**config.mk**
```make
export PLATFORM = ihp-sg13g2
export DESIGN_NAME = mem_wb_stage
export DESIGN_NICKNAME = d
export VERILOG_FILES = /design/src/rtl/mips_pkg.sv /design/src/rtl/mem_wb_stage_load_align.sv /design/src/rtl/mem_wb_stage.sv
export SDC_FILE = /design/constraint.sdc
export NUM_CORES = 1
export LEC_CHECK = 0
export BUFFER_PORTS_ARGS = -buffer_cell sg13g2_buf_2
export CORE_UTILIZATION = 55
export CTS_BUF_LIST = sg13g2_buf_4
export DETAILED_ROUTE_END_ITERATION = 7
export MAX_ROUTING_LAYER = Metal4
export PLACE_DENSITY_LB_ADDON = 0.2
export SYNTH_ARGS = -nofsm -noshare
export SYNTH_HDL_FRONTEND = slang
export SYNTH_SLANG_ARGS = --single-unit
```
**constraint.sdc**
```tcl
create_clock -name clk -period 3.5 [get_ports clk]
set_input_delay 0.525 -clock clk [delete_from_list [all_inputs] [get_ports clk]]
set_output_delay 0.525 -clock clk [all_outputs]
set_load 0.05 [all_outputs]
```
**src/rtl/mips_pkg.sv**
```systemverilog
// Shared MIPS definitions: load opcodes, load-kind encoding and the opcode decoder.
package mips_pkg;

    localparam logic [5:0] OP_LB  = 6'b100000;
    localparam logic [5:0] OP_LH  = 6'b100001;
    localparam logic [5:0] OP_LW  = 6'b100011;
    localparam logic [5:0] OP_LBU = 6'b100100;
    localparam logic [5:0] OP_LHU = 6'b100101;

    typedef enum logic [2:0] {
        LD_NONE = 3'd0,
        LD_B    = 3'd1,
        LD_BU   = 3'd2,
        LD_H    = 3'd3,
        LD_HU   = 3'd4,
        LD_W    = 3'd5
    } ld_kind_e;

    function automatic ld_kind_e load_kind(input logic [5:0] op);
        ld_kind_e k;
        case (op)
            OP_LB:   k = LD_B;
            OP_LBU:  k = LD_BU;
            OP_LH:   k = LD_H;
            OP_LHU:  k = LD_HU;
            OP_LW:   k = LD_W;
            default: k = LD_NONE;
        endcase
        return k;
    endfunction

endpackage

```
**src/rtl/mem_wb_stage_load_align.sv**
```systemverilog
// Combinational little-endian sub-word load alignment with sign/zero extension.
// Shared with the forwarding path, so it carries no state.
module load_align
    import mips_pkg::*;
#(
    parameter int XLEN  = 32,
    parameter int OFF_W = $clog2(XLEN / 8)
) (
    input  ld_kind_e              kind_i,
    input  logic     [OFF_W-1:0]  off_i,
    input  logic     [XLEN-1:0]   word_i,
    output logic     [XLEN-1:0]   data_o
);

    logic [XLEN-1:0] byte_sh;
    logic [XLEN-1:0] half_sh;

    // Halfword lane ignores the low offset bit, so misaligned addresses truncate.
    always_comb begin
        byte_sh = word_i >> {off_i, 3'b000};
        half_sh = word_i >> {off_i[OFF_W-1:1], 4'b0000};
    end

    always_comb begin
        data_o = '0;
        case (kind_i)
            LD_B:    data_o = XLEN'($signed(byte_sh[7:0]));
            LD_BU:   data_o = XLEN'(byte_sh[7:0]);
            LD_H:    data_o = XLEN'($signed(half_sh[15:0]));
            LD_HU:   data_o = XLEN'(half_sh[15:0]);
            LD_W:    data_o = XLEN'($signed(word_i[31:0]));
            default: data_o = '0;
        endcase
    end

endmodule

```
**src/rtl/mem_wb_stage.sv**
```systemverilog
// MEM/WB pipeline register: load alignment, write-back data select, valid-gated
// write enables and a retired-instruction counter. State updates on the falling edge.
module mem_wb_stage
    import mips_pkg::*;
#(
    parameter int XLEN  = 32,
    parameter int RAW   = 5,
    parameter int CNT_W = 48
) (
    input  logic             clk,
    input  logic             rst_n,
    input  logic             stall_i,
    input  logic             flush_i,
    input  logic             bubble_i,
    input  logic             valid_i,
    input  logic [XLEN-1:0]  pc_i,
    input  logic [5:0]       op_i,
    input  logic [5:0]       func_i,
    input  logic [RAW-1:0]   rd_i,
    input  logic [RAW-1:0]   rw_i,
    input  logic [XLEN-1:0]  mem_rdata_i,
    input  logic [XLEN-1:0]  result_i,
    input  logic [XLEN-1:0]  result_next_i,
    input  logic             regwr_i,
    input  logic             cpr_wr_i,
    input  logic             hi_wr_i,
    input  logic             lo_wr_i,
    input  logic             hilo_wr_i,
    output logic             wb_valid_o,
    output logic [XLEN-1:0]  wb_pc_o,
    output logic [XLEN-1:0]  wb_result_next_o,
    output logic [5:0]       wb_op_o,
    output logic [5:0]       wb_func_o,
    output logic [RAW-1:0]   wb_rd_o,
    output logic [RAW-1:0]   wb_rw_o,
    output logic [XLEN-1:0]  wb_wdata_o,
    output logic             wb_memtoreg_o,
    output logic             wb_regwr_o,
    output logic             wb_cpr_wr_o,
    output logic             wb_hi_wr_o,
    output logic             wb_lo_wr_o,
    output logic             wb_hilo_wr_o,
    output logic [CNT_W-1:0] instret_o
);

    localparam int OFF_W = $clog2(XLEN / 8);

    ld_kind_e        kind;
    logic [XLEN-1:0] load_data;
    logic [XLEN-1:0] wdata_in;
    logic            valid_in;

    logic             valid_d,       valid_q;
    logic [XLEN-1:0]  pc_d,          pc_q;
    logic [XLEN-1:0]  result_next_d, result_next_q;
    logic [5:0]       op_d,          op_q;
    logic [5:0]       func_d,        func_q;
    logic [RAW-1:0]   rd_d,          rd_q;
    logic [RAW-1:0]   rw_d,          rw_q;
    logic [XLEN-1:0]  wdata_d,       wdata_q;
    logic             memtoreg_d,    memtoreg_q;
    logic             regwr_d,       regwr_q;
    logic             cpr_wr_d,      cpr_wr_q;
    logic             hi_wr_d,       hi_wr_q;
    logic             lo_wr_d,       lo_wr_q;
    logic             hilo_wr_d,     hilo_wr_q;
    logic [CNT_W-1:0] instret_d,     instret_q;

    load_align #(
        .XLEN (XLEN)
    ) u_load_align (
        .kind_i (kind),
        .off_i  (result_i[OFF_W-1:0]),
        .word_i (mem_rdata_i),
        .data_o (load_data)
    );

    always_comb begin
        kind     = load_kind(op_i);
        wdata_in = (kind != LD_NONE) ? load_data : result_i;
        valid_in = valid_i & ~bubble_i;
    end

    // Flush beats stall; a captured entry carries its enables pre-gated by valid.
    always_comb begin
        valid_d       = valid_q;
        pc_d          = pc_q;
        result_next_d = result_next_q;
        op_d          = op_q;
        func_d        = func_q;
        rd_d          = rd_q;
        rw_d          = rw_q;
        wdata_d       = wdata_q;
        memtoreg_d    = memtoreg_q;
        regwr_d       = regwr_q;
        cpr_wr_d      = cpr_wr_q;
        hi_wr_d       = hi_wr_q;
        lo_wr_d       = lo_wr_q;
        hilo_wr_d     = hilo_wr_q;
        if (flush_i) begin
            valid_d       = 1'b0;
            pc_d          = '0;
            result_next_d = '0;
            op_d          = '0;
            func_d        = '0;
            rd_d          = '0;
            rw_d          = '0;
            wdata_d       = '0;
            memtoreg_d    = 1'b0;
            regwr_d       = 1'b0;
            cpr_wr_d      = 1'b0;
            hi_wr_d       = 1'b0;
            lo_wr_d       = 1'b0;
            hilo_wr_d     = 1'b0;
        end else if (!stall_i) begin
            valid_d       = valid_in;
            pc_d          = pc_i;
            result_next_d = result_next_i;
            op_d          = op_i;
            func_d        = func_i;
            rd_d          = rd_i;
            rw_d          = rw_i;
            wdata_d       = wdata_in;
            memtoreg_d    = valid_in & (kind != LD_NONE);
            regwr_d       = valid_in & regwr_i & (rw_i != '0);
            cpr_wr_d      = valid_in & cpr_wr_i;
            hi_wr_d       = valid_in & hi_wr_i;
            lo_wr_d       = valid_in & lo_wr_i;
            hilo_wr_d     = valid_in & hilo_wr_i;
        end
    end

    // The outgoing entry retires as it leaves, even if a flush replaces it.
    always_comb begin
        instret_d = instret_q;
        if (valid_q && !stall_i) begin
            instret_d = instret_q + CNT_W'(1);
        end
    end

    always_ff @(negedge clk or negedge rst_n) begin
        if (!rst_n) begin
            valid_q       <= 1'b0;
            pc_q          <= '0;
            result_next_q <= '0;
            op_q          <= '0;
            func_q        <= '0;
            rd_q          <= '0;
            rw_q          <= '0;
            wdata_q       <= '0;
            memtoreg_q    <= 1'b0;
            regwr_q       <= 1'b0;
            cpr_wr_q      <= 1'b0;
            hi_wr_q       <= 1'b0;
            lo_wr_q       <= 1'b0;
            hilo_wr_q     <= 1'b0;
            instret_q     <= '0;
        end else begin
            valid_q       <= valid_d;
            pc_q          <= pc_d;
            result_next_q <= result_next_d;
            op_q          <= op_d;
            func_q        <= func_d;
            rd_q          <= rd_d;
            rw_q          <= rw_d;
            wdata_q       <= wdata_d;
            memtoreg_q    <= memtoreg_d;
            regwr_q       <= regwr_d;
            cpr_wr_q      <= cpr_wr_d;
            hi_wr_q       <= hi_wr_d;
            lo_wr_q       <= lo_wr_d;
            hilo_wr_q     <= hilo_wr_d;
            instret_q     <= instret_d;
        end
    end

    always_comb begin
        wb_valid_o       = valid_q;
        wb_pc_o          = pc_q;
        wb_result_next_o = result_next_q;
        wb_op_o          = op_q;
        wb_func_o        = func_q;
        wb_rd_o          = rd_q;
        wb_rw_o          = rw_q;
        wb_wdata_o       = wdata_q;
        wb_memtoreg_o    = memtoreg_q;
        wb_regwr_o       = regwr_q;
        wb_cpr_wr_o      = cpr_wr_q;
        wb_hi_wr_o       = hi_wr_q;
        wb_lo_wr_o       = lo_wr_q;
        wb_hilo_wr_o     = hilo_wr_q;
        instret_o        = instret_q;
    end

endmodule

```
==> results of run 1 <==
-- registers in the layout, summed over array words and instances (netlist names), 5 cells and up --
signal,cells
wb_func_o,6
wb_rd_o,5
wb_rw_o,5
wb_wdata_o,32
wb_op_o,6
instret_o,48
wb_result_next_o,32
wb_pc_o,32
-- cell type report --
type / count / area, um^2 / share of cell area, %
Multi-Input combinational cell: 543 / 5370 / 27.0
Clock buffer: 49 / 711 / 3.58
Sequential cell: 173 / 8480 / 42.6
Timing Repair Buffer: 457 / 4070 / 20.5
Inverter: 44 / 240 / 1.20
Clock inverter: 186 / 1010 / 5.09
-- synthesized netlist by cell type --
cell type and instances:
inv_1 45, nor2b_1 17, mux2_1 7, and2_1 2, nand2b_1 38, a221oi_1 49, xnor2_1 34, and4_1 4
nor3_1 9, or2_1 2, nand2_2 1, dfrbpq_1 173, o21ai_1 20, buf_1 49, xor2_1 14, nand4_1 15
nor2b_2 1, nand2_1 158, nor2_1 24, and3_1 5, nand3_1 16, nor3_2 1, or3_1 1, buf_4 1
a22oi_1 10, nor4_2 1, buf_8 1, and4_2 1, buf_2 10, a21oi_1 93, a21o_1 16, nor4_1 4
-- critical path: cells and delay by family --
kind / cells / cell delay (ns)
AOI/OAI and AO/OA: 3 / 0.62
and+or+nand+nor: 2 / 0.32
buffers and inverters: 2 / 0.19
-- logic make-up (layout without fill, tap and decap cells) --
kind of cell	after synthesis	after routing	share of synthesized area (%)
AND/OR/NAND/NOR	300	300	17.2
AO/OA/AOI/OAI	188	188	14.0
flip-flops	173	173	58.1
buffers and inverters	106	736	5.00
XOR/XNOR	48	48	4.78
multiplexers	7	7	0.871
-- worst max-delay path by stage --
stage	startpoint	end	slack (ns)	depth (start not counted)
after CTS	op_i[4]	wb_wdata_o[4]	0.34	7
after global routing	op_i[4]	wb_wdata_o[4]	0.22	7
final	op_i[4]	wb_wdata_o[1]	0.31	7
after floorplan	stall_i	instret_o[43]	0.15	9
after global placement	op_i[4]	wb_wdata_o[1]	-0.01	7
after detailed placement	op_i[4]	wb_wdata_o[1]	-0.03	7
-- power by group --
part	internal [W]	switching (W)
sequential	0.00277	0.0000383
combinational	0.000177	0.000332
clock	0.000679	0.000787
-- layer usage --
metal	share of wire [%]	routed length, um	vias up
Metal5	0	0	-
Metal2	50	19600	3686
Metal4	3.2	1250	0
Metal1	-	-	4194
Metal3	47	18300	221
-- through the flow --
| step | instances | hold slack, ns | power, W |
|---|---|---|---|
| floorplan | 822 | 0.410 | 0.00332 |
| global placement | 1218 | 0.278 | 0.00354 |
| detailed placement | 1218 | 0.279 | 0.00355 |
| CTS | 1452 | 0.289 | 0.00477 |
| global route | 1452 | 0.295 | 0.00501 |
| finish | 1452 | 0.288 | 0.00479 |
==> metrics, run 1 <==
root buffer cell buf_4; max-fanout violation count 1; FILL cells around 1,100; Yosys top cell by area dfrbpq_1; sequential-to-total area share from yosys stat about three fifths; post-layout util 77.2%; RSZ-0062 raised after global routing no; Area Overhead vs Synth 36.4%; Core Rows 42; Yosys warnings 1; die width just under 200 um; Synth Cell Area between 10,000 and 15,000 um^2; Hold-fix buffers, CTS 0; initial drt markers 571; CTS tree done; grt ovf 0; ANT cells 0; count of final setup violators 0; distinct cell type count after synthesis 32; post-synth top area share 58.1%; GRT Total Usage a little under a fifth; critical path data arrival time about 1.7 ns; final-report max-slew violation count 0; final worst setup slack about 0.31 ns; DR vias/cell 5.58; largest net degree at the start of global routing 17; crit path kind input port to register; most common cell after layout, fill and taps aside buf_2; Hold Crit Class register to register; worst reg2reg startpoint instret_o[4]; RR Endpoint instret_o[16]; Hold Fails Final Rpt 0; Crit. End Element register; CTS Buf Count 49; Global Route Metal3 Usage between 20% and 30%; Initial Util a little under three fifths; H-tree levels 5; most frequent cells in the layout buf_2, inv_1, dfrbpq_1; Worst Tran Pin Value approximately 0.41 ns; Bufs on Longest Clock Path 3; Setup crit start kind input port; Cell Area, Placed 18,200 um^2; worst slack, placed -0.0264 ns; Worst Reg-to-Reg Cells 6; number of global-route vias before repair around 8,500; hold_sp instret_o[20]; post_cts resized 0; GR Layer Usage Metal2 31.3%; fin area 19,900 um^2; hold depth 1; Max transition margin 83.6%; VDD IR max roughly 4.3 mV; # Taps 0; most used cell, CP a221oi_1; slack of the worst reg-to-reg path 2.03 ns; Post-Syn Nets approximately 1,000; drt pass-1 iters 7; clock skew 0.0153 ns; Routed Antenna Nets 0; Worst EP required 1.97 ns; Worst Hold Path EP instret_o[20]; Top Usage Layer GRT Metal2; Avg Synthesized Cell Area 17.7 um^2; I/O Pins around 330; maximum fanout along the worst path 7; routing usage on Metal4 0.0680%; Port Buf Inserts about 330; DP HPWL between 30 and 40 mm; slowest CP cell o21ai_1; first-pass GRT wire length 59.2 mm; worst skew pair latency roughly 0.36 ns; via count between 8,000 and 9,000; outcome complete, but fails checks; Post-Synthesis Cells a little over 800; drt wl/cell 26.9 um; leakage around 490 nW; initial antenna violation count 0; area of the core 25,800 um^2; # DRC 0; P per Cell Area roughly 240 nW/um^2; failing checks fanout limit; final wirelength 39.1 mm; Clk pin slew, worst setup/hold paths roughly 0.040 ns; Die ar. 39,100 um^2; global placer's final weighted congestion 0.767; Sum Neg Setup Slack 0 ns; DIE HEIGHT a little under 200 um; #FFs+latches synth ~170; max cap viols 0; largest cells by area after synthesis dfrbpq_1, nand2_1, a21oi_1; slowest stage delay, CP 0.27 ns; Setup Buffers After CTS 0; critical path cell sequence buf_2 -> nor2_1 -> buf_4 -> nand4_1 -> o21ai_1 -> a221oi_1 -> a221oi_1; CTS Sinks 173; # nets final 1,602; share of cells above drive strength 1 roughly 29%
(Power assumes the default switching activity.)
==> run 2, diff against run 1 <==
--- a/config.mk
+++ b/config.mk
@@ -6,8 +6,8 @@
 export NUM_CORES = 1
 export LEC_CHECK = 0
 export BUFFER_PORTS_ARGS = -buffer_cell sg13g2_buf_2
-export CORE_UTILIZATION = 55
-export CTS_BUF_LIST = sg13g2_buf_4
+export CORE_UTILIZATION = 50
+export CTS_BUF_LIST = sg13g2_buf_16
 export DETAILED_ROUTE_END_ITERATION = 7
 export MAX_ROUTING_LAYER = Metal4
 export PLACE_DENSITY_LB_ADDON = 0.2
==> metrics, run 2 (synthesis results as in run 1) <==
RSZ-0062 raised after global routing no; Power Total 0.00659 W; Core Rows 44; largest net degree at the start of global routing 17; CTS Sinks 173; global placer's final weighted congestion around 0.74; drt pass-1 iters 5; via count ~8,300; Worst Reg-to-Reg Cells 5; grt ovf 0; first-pass GRT wire length around 60 mm; area of the core between 20,000 and 30,000 um^2; Worst Hold Path EP instret_o[11]; max-fanout violation count 1; Worst Tran Pin Value around 0.34 ns; Setup Buffers After CTS 0; clock skew ~0.016 ns; Area Overhead vs Synth 46.7%; most common cell after layout, fill and taps aside buf_2; post-layout util approximately three quarters; routing usage on Metal4 less than 1%; final wirelength just over 40 mm; RR Endpoint instret_o[27]; cell count after placement approximately 1,200; initial drt markers 570; hold_sp instret_o[11]; slack of the worst reg-to-reg path roughly 2.0 ns; Worst EP required 1.93 ns; GR Layer Usage Metal2 between 30% and 40%; Initial Util about half; drt wl/cell about 28 um; GRT Total Usage between 15 and 20%; failing checks fanout limit; Hold Crit Class register to register; DR vias/cell 5.69; Hold-fix buffers, CTS 0; # nets final around 1,600; Port Buf Inserts 333; Clk pin slew, worst setup/hold paths 0.02 ns; worst reg2reg startpoint instret_o[14]; final-report max-slew violation count 0; most frequent cells in the layout buf_2, inv_1, dfrbpq_1; hold depth 1; crit path kind input port to register; VDD IR max ~4.9 mV; ANT cells 0; Top Usage Layer GRT Metal2; share of cells above drive strength 1 between 20% and 30%; Bufs on Longest Clock Path 3; worst slack, placed -0.00841 ns; Layout Cells excl Fill between 1,000 and 1,500; DP HPWL 30.9 mm; CTS Buf Count 49; leakage just over 600 nW; initial antenna violation count 0; CTS tree done; Setup crit start kind input port; maximum fanout along the worst path 8; H-tree levels 5; worst hold margin ~0.28 ns; worst skew pair latency between 0.3 and 0.4 ns; Crit. End Element register; Max transition margin between 80 and 90%; max cap viols 0; # Taps 0; critical path data arrival time 1.62 ns; # DRC 0; root buffer cell buf_16; I/O Pins 334; final worst setup slack 0.304 ns; DIE HEIGHT roughly 200 um; Routed Antenna Nets 0; Global Route Metal3 Usage about 20%; Die ar. around 42,000 um^2; outcome complete, but fails checks; count of final setup violators 0; P per Cell Area 308 nW/um^2; Hold Fails Final Rpt 0; die width 206 um; number of flip-flops in the largest register 48; post_cts resized 0; number of global-route vias before repair 8,594
[run 2: cell count changes in the layout (fill, tap and decap cells not counted)]
cell,before,now
buf_4,55,4
buf_1,93,106
buf_16,0,49
buf_2,354,346
[run 2: worst max path at each step]
| stage | start | endpoint | slack, ns |
|---|---|---|---|
| after floorplan | stall_i | instret_o[43] | 0.15 |
| after global placement | op_i[4] | wb_wdata_o[21] | 0.03 |
| after detailed placement | op_i[4] | wb_wdata_o[16] | -0.008 |
| after CTS | op_i[4] | wb_wdata_o[22] | 0.33 |
| after global routing | op_i[4] | wb_wdata_o[22] | 0.18 |
| final | op_i[4] | wb_wdata_o[22] | 0.30 |
[run 2: power by group]
| part | total, W | switching (W) | internal, W |
|---|---|---|---|
| sequential | 0.00281 | 0.0000389 | 0.00278 |
| clock | 0.00327 | 0.00107 | 0.00220 |
| combinational | 0.000510 | 0.000334 | 0.000175 |
[run 2: worst max-delay path, stage by stage]
cell	delay, ns
buf_2	0.06
nor2_1	0.20
buf_1	0.14
nand2_2	0.12
buf_1	0.12
buf_1	0.16
a21o_1	0.15
o21ai_1	0.05
a221oi_1	0.09
[run 2: layout make-up]
class	instances	area, um^2
sequential	173	8480
timing repair buffer	460	4060
inverter	44	240
multi-input combinational	543	5370
clock buffer	49	2220
clock inverter	186	1010
fill	1212	6960
[run 2: through the flow]
step	area (um^2)	TNS [ns]
after floorplan	14600	0
after global placement	18100	0
after detailed placement	18200	-0.00841
after CTS	21400	0
after global routing	21400	0
final	21400	0
[run 2: routing by layer]
metal	part of all wire [%]	routed length, um	vias up
Metal5	0	0	-
Metal4	4.1	1670	0
Metal3	46	18500	253
Metal2	50	20400	3796
Metal1	-	-	4225
==> run 3, diff against run 2 <==
--- a/config.mk
+++ b/config.mk
@@ -8,9 +8,11 @@
 export BUFFER_PORTS_ARGS = -buffer_cell sg13g2_buf_2
 export CORE_UTILIZATION = 50
 export CTS_BUF_LIST = sg13g2_buf_16
+export CTS_CLUSTER_SIZE = 8
 export DETAILED_ROUTE_END_ITERATION = 7
 export MAX_ROUTING_LAYER = Metal4
 export PLACE_DENSITY_LB_ADDON = 0.2
+export REMOVE_ABC_BUFFERS = 1
 export SYNTH_ARGS = -nofsm -noshare
 export SYNTH_HDL_FRONTEND = slang
 export SYNTH_SLANG_ARGS = --single-unit
==> metrics, run 3 (synthesis results as in run 1) <==
Routed Antenna Nets 0; CTS Buf Count 49; VDD IR max 10.6 mV; final wirelength 40.4 mm; Sw Ratio around 22%; Worst Reg-to-Reg Cells 5; # Taps 0; Logic pwr share just under 8%; DR vias/cell between 5 and 6; Seq. cell area roughly 8500 um^2; # nets final approximately 1,600; clock skew 0.0264 ns; Area Overhead vs Synth 46.4%; initial antenna violation count 0; largest net degree at the start of global routing 17; global placer's final weighted congestion around 0.76; leakage 611 nW; most frequent cells in the layout buf_2, inv_1, dfrbpq_1; WP depth 7; CP top delay family simple AND/OR/NAND/NOR gates; Hold Crit Class register to register; # DRC 0; Setup Buffers After CTS 0; buffers and inverters on the worst path 2; Worst EP required around 1.9 ns; RSZ-0062 raised after global routing no; Port Buf Inserts between 300 and 400; critical path data arrival time ~1.6 ns; Crit. End Element register; share of cells above drive strength 1 between 20 and 30%; Hold-fix buffers, CTS 0; worst skew pair latency 0.33 ns; slowest stage delay, CP slightly above 0.3 ns; Hold Fails Final Rpt 0; multi-input logic area about 5400 um^2; die width just over 200 um; final-report max-slew violation count 0; area of the core 28,300 um^2; via count 8,210; ANT cells 0; number of global-route vias before repair 8,485; fin area 21,300 um^2; CTS tree done; failing checks fanout limit; DIE HEIGHT 206 um; crit path kind input port to register; worst reg2reg startpoint instret_o[3]; crit path from op_i[4]; Bufs on Longest Clock Path 3; slowest CP cell and4_1; grt ovf 0; maximum fanout along the worst path 7; Cell Area, Placed between 15,000 and 20,000 um^2; worst hold margin roughly 0.29 ns; Clk pin slew, worst setup/hold paths 0.03 ns; GRT Total Usage between 10% and 20%; Die ar. about 42,000 um^2; post_cts resized 0; max cap viols 0; FILL cells ~1,200; Setup crit start kind input port; number of flip-flops in the largest register between 40 and 50; count of final setup violators 0; Max transition margin between 80 and 90%; I/O Pins between 300 and 400; drt pass-1 iters 5; H-tree levels 5; outcome complete, but fails checks; initial drt markers around 540; hold_sp instret_o[47]; CTS Sinks between 150 and 200; P per Cell Area about 310 nW/um^2; Clock power frac between 40% and 50%; Flop pwr share between 40% and 50%; root buffer cell buf_16; critical path cell sequence buf_2 -> nor2_1 -> and4_1 -> buf_1 -> a21o_1 -> o21ai_1 -> a221oi_1; DP HPWL 30.5 mm; max-fanout violation count 1; P_sw between 0.001 and 0.0015 W; hold depth 1; drt wl/cell roughly 28 um; Sum Neg Setup Slack 0 ns; Core Rows between 40 and 50; Worst Tran Pin Value 0.335 ns; first-pass GRT wire length between 60 and 70 mm; Initial Util about 51%; most common cell after layout, fill and taps aside buf_2; internal power between 0.005 and 0.006 W
run 3: cell types whose count changed in the layout (fill, tap and decap cells not counted), sizes merged:
cell | previous run | this run
buf | 509 | 504
run 3: area by class of cell:
class                      instances  share of cell area [%]
timing repair buffer             455                    18.8
clock buffer                      49                    10.4
multi-input combinational        543                    25.2
inverter                          44                    1.12
clock inverter                   186                    4.74
sequential                       173                    39.7
run 3: power by group through the flow:
stage	clock network [W]	logic (W)	registers (W)
finish	0.00328	0.000508	0.00281
global route	0.00347	0.000540	0.00282
CTS	0.00327	0.000508	0.00281
detailed placement	0.000212	0.000504	0.00283
global placement	0.000212	0.000499	0.00283
floorplan	0.000212	0.0000966	0.00298
run 3: worst paths after layout:
kind | to | slack (ns)
worst max-delay path | wb_wdata_o[20] | 0.32
worst min-delay path | instret_o[47] | 0.29
worst max register to register | instret_o[30] | 2.02
worst min register to register | instret_o[47] | 0.29
max in group asynchronous | wb_wdata_o[31] | 0.79
min in group asynchronous | wb_result_next_o[10] | 2.22
run 3: through the flow:
stage | std cells | utilization (%) | worst slack [ns] | power (W)
after global placement | 1216 | 63.9 | 0.0738 | 0.00354
after floorplan | 761 | - | -0.257 | 0.00328
after CTS | 1450 | 75.3 | 0.356 | 0.00659
after detailed placement | 1216 | 63.9 | 0.0264 | 0.00355
after global routing | 1450 | 75.3 | 0.252 | 0.00682
final | 1450 | 75.3 | 0.323 | 0.00660
run 3: per-layer routing:
metal   wire [um]  vias up  global-route usage (%)
Metal5          0        -                       -
Metal4       1310        0                   0.189
Metal3      17500      211                    19.4
Metal2      21700     3803                    31.7
Metal1          -     4196                       -
